**config.mk**
```make
export PLATFORM = ihp-sg13g2
export DESIGN_NAME = fetch_sequencer
export DESIGN_NICKNAME = d
export VERILOG_FILES = /design/src/rtl/proc_pkg.sv /design/src/rtl/branch_lut.sv /design/src/rtl/fetch_sequencer.sv
export SDC_FILE = /design/constraint.sdc
export NUM_CORES = 1
export LEC_CHECK = 0
export BUFFER_PORTS_ARGS = -buffer_cell sg13g2_buf_2
export CAP_MARGIN = 25
export CORE_UTILIZATION = 51
export CTS_BUF_LIST = sg13g2_buf_16
export CTS_CLUSTER_DIAMETER = 80
export CTS_CLUSTER_SIZE = 6
export DETAILED_ROUTE_END_ITERATION = 6
export PLACE_DENSITY = 0.78
export SETUP_SLACK_MARGIN = 0.5
export SLEW_MARGIN = 10
export SYNTH_ARGS = -nofsm -noshare
export SYNTH_HDL_FRONTEND = slang
export SYNTH_SLANG_ARGS = --single-unit
```
**constraint.sdc**
```tcl
create_clock -name Clk -period 1.5 [get_ports Clk]
set_clock_uncertainty 0.15 [all_clocks]
set_input_delay 0.15 -clock Clk [delete_from_list [all_inputs] [get_ports Clk]]
set_output_delay 0.15 -clock Clk [all_outputs]
set_load 0.01 [all_outputs]
```
**src/rtl/proc_pkg.sv**
```systemverilog
// Shared definitions for the 9-bit processor: sequencer states, branch-target table
// and the opcode constants used by benches.
package proc_pkg;

  localparam int PROC_PC_W = 10;

  typedef enum logic [1:0] {
    S_IDLE      = 2'd0,
    S_RUN       = 2'd1,
    S_LOAD_WAIT = 2'd2,
    S_DONE      = 2'd3
  } seq_state_t;

  // Absolute branch targets, regenerated per program by the assembler flow.
  localparam logic [PROC_PC_W-1:0] BR_TARGETS [32] = '{
    10'd12,  10'd40,  10'd100, 10'd3,   10'd512, 10'd8,   10'd1,   10'd20,
    10'd1023,10'd64,  10'd200, 10'd7,   10'd300, 10'd2,   10'd15,  10'd999,
    10'd33,  10'd700, 10'd5,   10'd128, 10'd256, 10'd11,  10'd900, 10'd4,
    10'd600, 10'd9,   10'd450, 10'd17,  10'd800, 10'd6,   10'd1000,10'd30
  };

  localparam logic [3:0] OP_LOAD = 4'd15;
  localparam logic [3:0] OP_BEQ  = 4'd0;

endpackage

```
**src/rtl/branch_lut.sv**
```systemverilog
// Combinational branch-target lookup: 5-bit immediate from the instruction selects
// an absolute PC from the assembler-generated table.
module branch_lut
  import proc_pkg::*;
#(
  parameter int PC_W = PROC_PC_W
) (
  input  logic [4:0]      idx,
  output logic [PC_W-1:0] target
);

  assign target = PC_W'(BR_TARGETS[idx]);

endmodule

```
**src/rtl/fetch_sequencer.sv**
```systemverilog
// Program sequencer: owns the PC, the Start/Done handshake, the two-cycle load
// sequencing and the saturating cycle/instruction counters.
module fetch_sequencer
  import proc_pkg::*;
#(
  parameter int PC_W  = PROC_PC_W,
  parameter int CNT_W = 16
) (
  input  logic             Clk,
  input  logic             Reset,
  input  logic             Start,
  input  logic [PC_W-1:0]  ProgBase,
  input  logic [PC_W-1:0]  ProgLast,
  input  logic [8:0]       InstIn,
  input  logic             Branch,
  input  logic             IsLoad,
  output logic [PC_W-1:0]  PC,
  output logic             ExecEn,
  output logic             Done,
  output logic [CNT_W-1:0] CycleCnt,
  output logic [CNT_W-1:0] InstCnt
);

  seq_state_t       state_q, state_d;
  logic [PC_W-1:0]  pc_q, pc_d;
  logic [PC_W-1:0]  last_q, last_d;
  logic [CNT_W-1:0] cyc_q, cyc_d;
  logic [CNT_W-1:0] inst_q, inst_d;
  logic [PC_W-1:0]  br_target;
  logic             unused_opcode;

  // Only the 5-bit immediate matters here; the opcode is decoded elsewhere.
  assign unused_opcode = ^InstIn[8:5];

  branch_lut #(.PC_W(PC_W)) u_branch_lut (
    .idx    (InstIn[4:0]),
    .target (br_target)
  );

  function automatic logic [CNT_W-1:0] sat_inc(input logic [CNT_W-1:0] v);
    return (v == '1) ? v : v + CNT_W'(1);
  endfunction

  always_comb begin
    // NOTE: every output of this block gets a default first so no path leaves one unassigned and infers a latch.
    state_d = state_q;
    pc_d    = pc_q;
    last_d  = last_q;
    cyc_d   = cyc_q;
    inst_d  = inst_q;
    ExecEn  = 1'b0;

    unique case (state_q)
      S_IDLE, S_DONE: begin
        if (Start) begin
          pc_d    = ProgBase;
          last_d  = ProgLast;
          cyc_d   = '0;
          inst_d  = '0;
          state_d = S_RUN;
        end
      end

      S_RUN: begin
        cyc_d = sat_inc(cyc_q);
        if (IsLoad) begin
          // Hold the PC one extra cycle to cover the data-memory read latency.
          state_d = S_LOAD_WAIT;
        end else begin
          ExecEn = 1'b1;
          inst_d = sat_inc(inst_q);
          if (Branch)              pc_d    = br_target;
          else if (pc_q == last_q) state_d = S_DONE;
          else                     pc_d    = pc_q + PC_W'(1);
        end
      end

      S_LOAD_WAIT: begin
        ExecEn = 1'b1;
        cyc_d  = sat_inc(cyc_q);
        inst_d = sat_inc(inst_q);
        if (pc_q == last_q) begin
          state_d = S_DONE;
        end else begin
          pc_d    = pc_q + PC_W'(1);
          state_d = S_RUN;
        end
      end

      default: state_d = S_IDLE;
    endcase
  end

  always_ff @(posedge Clk or posedge Reset) begin
    if (Reset) begin
      state_q <= S_IDLE;
      pc_q    <= '0;
      last_q  <= '0;
      cyc_q   <= '0;
      inst_q  <= '0;
    end else begin
      // NOTE: non-blocking assignments so every register samples the pre-edge values.
      state_q <= state_d;
      pc_q    <= pc_d;
      last_q  <= last_d;
      cyc_q   <= cyc_d;
      inst_q  <= inst_d;
    end
  end

  assign PC       = pc_q;
  assign Done     = (state_q == S_DONE);
  assign CycleCnt = cyc_q;
  assign InstCnt  = inst_q;

endmodule

```
==> Word-level counts from Yosys, hierarchy flattened <==
Memory sizes are Yosys's and may differ from the RTL's.
Cells that the tools add are included.
W data, S select, Z words.
{ "classes": {"n_eq_ne": 11, "bitwise": 1, "order_cmp": 1, "muxes": 21, "addsub": 3, "n_reduce_logical": 7} }
{ "ops": {"columns": ["cell", "count"], "rows": [
  ["$mux W16", 4],
  ["$mux W10", 6],
  ["$pmux W16 S3", 1],
  ["$add A16 B1 Y16 const B", 2],
  ["$eq A16 B16 Y1 const B", 2],
  ["$pmux W16 S2", 1],
  ["$pmux W10 S3", 1],
  ["$add A10 B1 Y10 const B", 1],
  ["$eq A10 B10 Y1", 1],
  ["$mux W2", 5],
  ["$ge A6 B6 Y1 const B", 1],
  ["$ne A2 B2 Y1 const B", 3],
  ["$ne A3 B3 Y1 const B", 2],
  ["$not A5 Y6", 1],
  ["$pmux W2 S3", 1],
  ["$reduce_and A2 Y1", 3],
  ["$eq A2 B2 Y1 const B", 2],
  ["$reduce_or A2 Y1", 2],
  ["$reduce_and A3 Y1", 1],
  ["$eq A2 B1 Y1 const B", 1],
  ["$logic_not A2 Y1", 1],
  ["$pmux W1 S2", 1],
  ["$mux W1", 1]
]} }
{ "word_totals": {"mem_bits_ro": 320, "memories": 1, "regBits": 54, "output_inout_bits": 44} }
{ "mem_list": {"columns": ["name", "depth", "word_bits", "rd", "rd_clocked_by_memory_dff", "wr", "line", "text"], "rows": [
  ["(no name shown)", 32, 10, 1, 0, 0, "branch_lut.sv:12", "assign target = PC_W'(BR_TARGETS[idx]);"]
]} }

==> Logic depth before layout (Yosys ltp) <==
Gate-level depths: netlist (run 1).
{ "depth": {"ltp_word": 7, "depth_mapped": 10, "ltp_nobuf": 6} }

==> Hierarchy <==
Synthesis (run 1) repeated with hierarchy kept, for this count alone.
{ "unflattened": {"hier_cells": 520, "area_unflattened_um2": 7422.2} }
{ "modules_own_cells": {"columns": ["mod", "n_inst", "seq_area_each_um2", "area_per_inst_um2", "cells_each"], "rows": [
  ["fetch_sequencer", 1, 2645.4, 6359.1, 428],
  ["branch_lut", 1, 0.0, 1063.1, 92]
]} }

==> Least setup slack after synthesis (run 1) <==
No wires, ideal clock.
{ "synth_path": {"path_kind": "register to register", "startpoint": "reg cyc_q[0], in the netlist CycleCnt[0]", "endpoint": "reg cyc_q[12], in the netlist CycleCnt[12]", "t_arrival_ps": 1121, "path_stages_with_launch": 8, "setup_ps": 120, "path_slack_ps": 109, "path_buffers": 1, "cell_sequence": "dfrbpq_1 -> nand4_1 -> nor4_2 -> and2_1 -> buf_8 -> nand4_1 -> xor2_1 -> nor2_2"} }
{ "synth_between": {"elab_chain_len": 3, "word_cells_on_any_way": 6} }
{ "synth_rtl": {"columns": ["item", "line", "text"], "rows": [
  ["from (decl)", "fetch_sequencer.sv:27", "logic [CNT_W-1:0] cyc_q, cyc_d;"],
  ["from (signal assigned)", "fetch_sequencer.sv:106", "cyc_q <= cyc_d;"],
  ["$add A16 B1 Y16 / $eq A16 B16 Y1 (equally long branches)", "fetch_sequencer.sv:41", "return (v == '1) ? v : v + CNT_W'(1);"],
  ["$mux W16 / $ne A2 B2 Y1 (equally long branches)", null, null],
  ["$pmux W16 S2 / $reduce_and A2 Y1 (equally long branches)", null, null]
]} }
Parallel ways exist; a longest one is shown, timed or not. The select of a mux whose other input is x is not followed.
A chain may end at the register's enable or synchronous reset.

==> Final worst setup path (run 1) <==
{ "layout_path": {"startpoint": "reg state_q[1]", "endpoint": "reg cyc_q[12], in the netlist CycleCnt[12]"} }
{ "layout_between": {"elab_chain_len": 4, "word_cells_on_any_way": 10} }
{ "layout_rtl": {"columns": ["item", "line", "text"], "rows": [
  ["from (decl)", "fetch_sequencer.sv:24", "seq_state_t state_q, state_d;"],
  ["from (signal assigned)", "fetch_sequencer.sv:103", "state_q <= state_d;"],
  ["$eq A2 B2 Y1 (tied with other cells)", "fetch_sequencer.sv:53", "unique case (state_q)"],
  ["$reduce_or A2 Y1, on equally long branches", null, null],
  ["$ne A2 B2 Y1 (no line)", null, null],
  ["$reduce_and A2 Y1 (no line)", null, null]
]} }
Parallel ways exist; a longest one is shown, timed or not.

==> flow_summary.toml, run 1 <==
[clocking]
cts_buffers = 9
clk_pin_slew_ns = 0.03
cts_root_buf = "buf_16"
h-tree-depth = 3
cts_buffer_depth = 2
hold_buffers = 0
clk_latency_ns = 0.16
cts.sinks = 54
cts_tree = "done"

[detailed_routing]
ant_nets = 0
vias = 3949
drc = 0
drt_iter0_drc = 299
detail_route.first_pass.iterations = 5
wl_microns = 15600
vias_per_cell = 6.27
wl_per_cell_microns = 24.7

[logic_synthesis]
syn_area_per_cell_sq_um = 14.7
synth-compound-area-share_pct = 18.1
synth_ff_type = "dfrbpq_1"
synth_comb_area_leader = "simple AND/OR/NAND/NOR gates"
yosysMostFrequentCell = "dfrbpq_1"
synthesis.area_sq_um = 6650
synthMuxAreaShare_pct = 4.64
synth.net_count = 485
ys_types = 35
synth-seq-cells = 54
yosysTopAreaCellShare_pct = 39.8
synth-xor-area-share_pct = 3.49
yosysTopAreaCell = "dfrbpq_1"
synthTopCellsByArea = "dfrbpq_1, o21ai_1, a21oi_1, mux2_1, nor2_1"
synth_common_cells = "dfrbpq_1, o21ai_1, nor2_1"
ys_warn_count = 1
synthSimpleGateAreaFrac_pct = 26.5
synth-seq-area-share_pct = 39.8
syn_inst = 451

[timing]
period_minus_slack_ns = 1.42
setup_tns_ns = 0
hold_viol_final = 0
final.setup.worst_slack_ns = 0.0770
tightest_slew_ns = 0.291
rsz0062_at_grt = "yes"
max_slew_margin_pct = 88.4
drv_slew = 0
setup_viol = 0
fin_crit_sh_pct = 94.9
drv_fanout = 0
max_freq_ghz = 0.703

[hold_path]
min_path_type = "input port to flip-flop"
min_from = "ProgLast[0]"
worstHoldPathCells = 2

[global_route]
grtUsagemetal3_pct = 14.2
grt_first_pass_wirelength_microns = 24100
grt_max_degree = 9
gr-total-overflow = 0
antenna_found_initial = 0
grtUsagemetal4_pct = 0
grt_pass1_vias = 3786
grt_use_total_pct = 9.34
gr-usage-metal2_pct = 24.3
gr-max-usage-layer = "Metal2"

[placed_design]
dpl_cell_area_sq_um = 7580
globalplace.congestion = 0.519
portBuffers = 73
place_ws_ns = 0.0662
dp_hpwl_microns = 11100

[layout]
synthToLayoutAreaGrowth_pct = 32.2
layout.nets = 660
seqCellArea_sq_um = 2690
n_fill_cell = 571
multi_input_area_sq_um = 3680
num_antenna_cells = 0
drive_gt1_share_pct = 30.3
final_util_pct = 70.4
stdcell_area_sq_um = 8780

[die]
num_rows = 29
pin_count = 78
coreArea_sq_um = 12500
nWellTaps = 0
dieArea_sq_um = 22200
start_util_pct = 53.3
die_x_microns = 149
die_h_microns = 149

[worst_setup_path]
reg2reg_depth = 7
cp_max_fo = 6
crit_required_ns = 1.39
cp.arrival_ns = 1.32
reg2reg_from = "state_q[1]"
startpoint = "state_q[1]"
crit_path_end_kind = "flip-flop"
critical_path_class = "flip-flop to flip-flop"
cp-start-kind = "flip-flop"

[power_and_ir_drop]
p_seq_share_pct = 39.3
power_density_nw_per_um2 = 800
ir_drop_mv = 25.1
p_comb_share_pct = 42.1
power_frac_clock_pct = 18.7
internal_power_mw = 4.85
power_leakage_nw = 300
p_switching_mw = 2.17
switching_share_pct = 30.9

[status]
status = "complete, no violations"

[job]
cap_violations = 0
[sequential cells by signal, indices dropped and copies added (netlist names)]
signal    flops
CycleCnt     16
InstCnt      16
PC           10
last_q       10
state_q       2
[stage by stage]
| stage | power (mW) | std cells | hold WS, ns |
|---|---|---|---|
| 2_1_floorplan | 4.48 | 451 | 0.129 |
| 3_3_place_gp | 4.96 | 562 | 0.132 |
| 3_5_place_dp | 5.03 | 562 | 0.133 |
| 4_1_cts | 6.80 | 620 | 0.00932 |
| 5_1_grt | 7.41 | 630 | 0.0149 |
| 6_report | 7.03 | 630 | 0.0264 |
[worst paths after layout]
| kind | end | slack (ns) |
|---|---|---|
| min | last_q[0] | 0.03 |
| max | CycleCnt[12] | 0.08 |
| min in group asynchronous | InstCnt[1] | 0.27 |
| min reg2reg | InstCnt[5] | 0.14 |
| max in group asynchronous | InstCnt[13] | 0.69 |
| max reg2reg | CycleCnt[12] | 0.08 |
[layer usage]
metal	routed length, microns	vias to the layer above
Metal4	717	4
Metal1	-	1997
Metal3	6430	165
Metal2	8380	1783
Metal5	26	-
[logic make-up after synthesis]
| group | after synthesis |
|---|---|
| XOR/XNOR | 16 |
| multiplexers | 17 |
| buffers and inverters | 57 |
| AO/OA/AOI/OAI | 119 |
| flip-flops | 54 |
| AND/OR/NAND/NOR | 188 |
[what timing repair did]
| item | CTS | global route |
|---|---|---|
| gates resized for setup | 56 | 28 |
| setup buffers | 43 | 10 |
| pin swaps | 32 | 15 |
| setup endpoints to repair | 55 | 56 |
[area by class of cell]
cell class                      instances  area share [%]
Inverter                               22            1.40
Multi-Input combinational cell        340            41.9
Clock inverter                          6           0.372
Timing Repair Buffer                  199            21.1
Clock buffer                            9            4.65
Sequential cell                        54            30.6
[layout by cell type (no fill, tap or decap), types with 13 or more instances in the layout]
| master | Yosys | routed |
|---|---|---|
| buf_2 | 12 | 96 |
| dfrbpq_1 | 54 | 30 |
| and2_1 | 15 | 13 |
| dfrbpq_2 | 0 | 24 |
| buf_1 | 14 | 87 |
| mux2_1 | 17 | 17 |
| o21ai_1 | 50 | 50 |
| buf_8 | 4 | 13 |
| inv_1 | 22 | 26 |
| nand3_1 | 15 | 15 |
| nand2_1 | 26 | 21 |
| nor2_1 | 39 | 34 |
| nand2b_1 | 15 | 15 |
| a21oi_1 | 36 | 24 |
| nand4_1 | 16 | 16 |
[critical path, stage by stage, from the launching register on]
cell and delay [ns]:
dfrbpq_2 0.22, xnor2_1 0.12, buf_2 0.11, nor4_2 0.20, and2_2 0.18, nand4_1 0.13, xor2_1 0.14, nor2_2 0.05
[power groups by stage]
stage | clock network (mW) | logic, mW | registers [mW]
after global routing | 1.38 | 3.23 | 2.80
after floorplan | 0 | 1.72 | 2.76
after CTS | 1.32 | 2.73 | 2.75
after detailed placement | 0 | 2.27 | 2.76
final | 1.31 | 2.96 | 2.76
after global placement | 0 | 2.21 | 2.75
Note: power is estimated with default switching activity, not from simulation.
==> inputs of run 2 (changes only) <==
Settings changed: ABC_AREA set to 1, PLACE_DENSITY 0.78 to 0.79.
==> run 2 against run 1 <==
  * The flow now finishes with violations (setup timing)
  * Combinational power is 3% higher
  * Utilization grew 8.4 points
  * Register-to-register slack lost 0.69 ns
  * Largest power group unchanged
==> flow_summary.toml, run 2 <==
[power_and_ir_drop]
power_density_nw_per_um2 = 793
ir_drop_mv = 15.0
power_leakage_nw = 230

[hold_path]
min_from = "ProgLast[4]"
min_path_type = "input port to flip-flop"

[worst_setup_path]
cp.arrival_ns = 2.01
reg2reg_from = "CycleCnt[1]"
critical_path_class = "flip-flop to flip-flop"
crit_slowest_cell = "dfrbpq_2"
max_stage_delay_ns = 0.19
crit_required_ns = 1.40
cp_top_family = "simple AND/OR/NAND/NOR gates"
cp-start-kind = "flip-flop"
cp_max_fo = 4
startpoint = "CycleCnt[1]"
crit_path_frequent_cell = "nor2_2"
path_cells = "nand3_1 -> nor2_2 -> nand4_1 -> nor2_2 -> nand3_1 -> nor2_2 -> nand3_1 -> nor2_2 -> nand2_2 -> o21ai_1 -> nand2_2 -> buf_4 -> nand2_1 -> nand2_1 -> nand2b_1"
critPathBufInv = 1
crit_path_end_kind = "flip-flop"

[clocking]
cts_buffer_depth = 2
cts_tree = "done"
h-tree-depth = 3
clk_pin_slew_ns = 0.03
clk_latency_ns = 0.16
cts_buffers = 9
cts.sinks = 54
cts_root_buf = "buf_16"

[logic_synthesis]
synthTopCellsByArea = "dfrbpq_1, nand2_1, nand3_1, nor2_1, inv_1"
synth.net_count = 499
ys_warn_count = 1
synth-seq-cells = 54
synthesis.area_sq_um = 6200
synth-seq-area-share_pct = 42.7
ys_types = 26
yosysMostFrequentCell = "nand2_1"
synth_ff_type = "dfrbpq_1"
syn_inst = 465
syn_area_per_cell_sq_um = 13.3
synth_common_cells = "nand2_1, dfrbpq_1, inv_1"
yosysTopAreaCell = "dfrbpq_1"
yosysTopAreaCellShare_pct = 42.7

[layout]
n_fill_cell = 480
layout.cells.non_filler = 729
final_common_cell = "buf_1"
synthToLayoutAreaGrowth_pct = 47.8
num_antenna_cells = 0
layout.nets = 758
final_cell_mix = "buf_1, buf_2, nand2_1"
stdcell_area_sq_um = 9170
final_util_pct = 78.8
drive_gt1_share_pct = 30.9

[job]
cap_violations = 0

[placed_design]
globalplace.congestion = 0.518
portBuffers = 73
dp_hpwl_microns = 10900
dpl_cell_area_sq_um = 7530
dp_cells = 612

[detailed_routing]
detail_route.first_pass.iterations = 4
wl_microns = 17900
drt_iter0_drc = 423
wl_metal2_microns = 9610
ant_nets = 0
wl_per_cell_microns = 24.5
vias = 4373
vias_per_cell = 6.00
metal4_length_microns = 1460
drc = 0
metal3WireLength_microns = 6800

[global_route]
grt_pass1_vias = 4001
gr-total-overflow = 0
antenna_found_initial = 0
grt_first_pass_wirelength_microns = 25300
grt_use_total_pct = 10.3
grt_max_degree = 9

[timing]
hold_viol_final = 0
max_freq_ghz = 0.474
setup_viol = 44
fin_crit_sh_pct = 141
drv_slew = 0
drv_fanout = 0
max_slew_margin_pct = 90.2
final.setup.worst_slack_ns = -0.609
period_minus_slack_ns = 2.11
rsz0062_at_grt = "yes"
tightest_slew_ns = 0.247

[die]
pin_count = 78
die_x_microns = 145
die_h_microns = 145
nWellTaps = 0
coreArea_sq_um = 11600
start_util_pct = 53.3
num_rows = 28
dieArea_sq_um = 21100

[status]
violations = "setup timing"
status = "finished with violations"
-- run 2: cell count changes after synthesis, sizes merged, moves of 10 or more --
cell / change
nand2: +78
inv: +32
nor2b: -10
and2: -14
buf: -15
nand3: +35
xor2: -10
nand4: -15
a21oi: -15
o21ai: -21
-- run 2: through the flow --
step / worst slack (ns) / power, mW / hold slack [ns] / TNS, ns
global placement: -0.213 / 5.10 / 0.143 / -5.86
CTS: -0.306 / 6.81 / 0.0122 / -6.76
floorplan: -0.382 / 4.43 / 0.114 / -10.48
global route: -0.704 / 7.61 / 0.0149 / -19.50
detailed placement: -0.312 / 5.21 / 0.148 / -8.25
finish: -0.609 / 7.27 / 0.0320 / -14.87
-- run 2: cell type report --
| type | instances | area, sq um | share of cell area, % |
|---|---|---|---|
| timing repair buffer | 268 | 2410 | 26.3 |
| sequential | 54 | 2690 | 29.3 |
| clock inverter | 7 | 38.1 | 0.416 |
| multi-input combinational | 337 | 3300 | 36.0 |
| inverter | 54 | 319 | 3.48 |
| clock buffer | 9 | 408 | 4.45 |
-- run 2: what timing repair did --
item / CTS / global route
resized for setup: 37 / 52
hold endpoints to repair: 2 / 0
gates cloned: 0 / 0
endpoints found under the setup margin: 55 / 55
pin swaps: 19 / 27
hold buffers: 2 / 0
setup buffers: 78 / 21
-- run 2: report_power, final --
group	internal [mW]	switching, mW	total, mW
combinational	1.37	1.70	3.06
clock	0.887	0.450	1.34
sequential	2.65	0.220	2.87
total	4.90	2.37	7.27
-- run 2: worst paths after layout --
path / endpoint / slack (ns) / depth (start not counted)
setup / recovery: CycleCnt[5] / -0.61 / 15
hold / removal: last_q[4] / 0.03 / 2
setup reg to reg: CycleCnt[5] / -0.61 / 15
hold reg to reg: last_q[0] / 0.16 / 2
max in group asynchronous: PC[5] / 0.63 / 4
min in group asynchronous: CycleCnt[7] / 0.10 / 2
-- run 2: cells by family after synthesis --
logic type | synth area share [%]
and+or+nand+nor | 32.1
AOI/OAI and AO/OA | 12.9
buffers and inverters | 7.67
DFF | 42.7
muxes | 2.34
xor gates and xnor gates | 2.34
-- run 2: metal layers --
layer	part of all wire [%]	GRT usage [%]
Metal2	54	28.8
Metal3	38	14.0
Metal4	8.2	0.131
Metal5	0.028	0
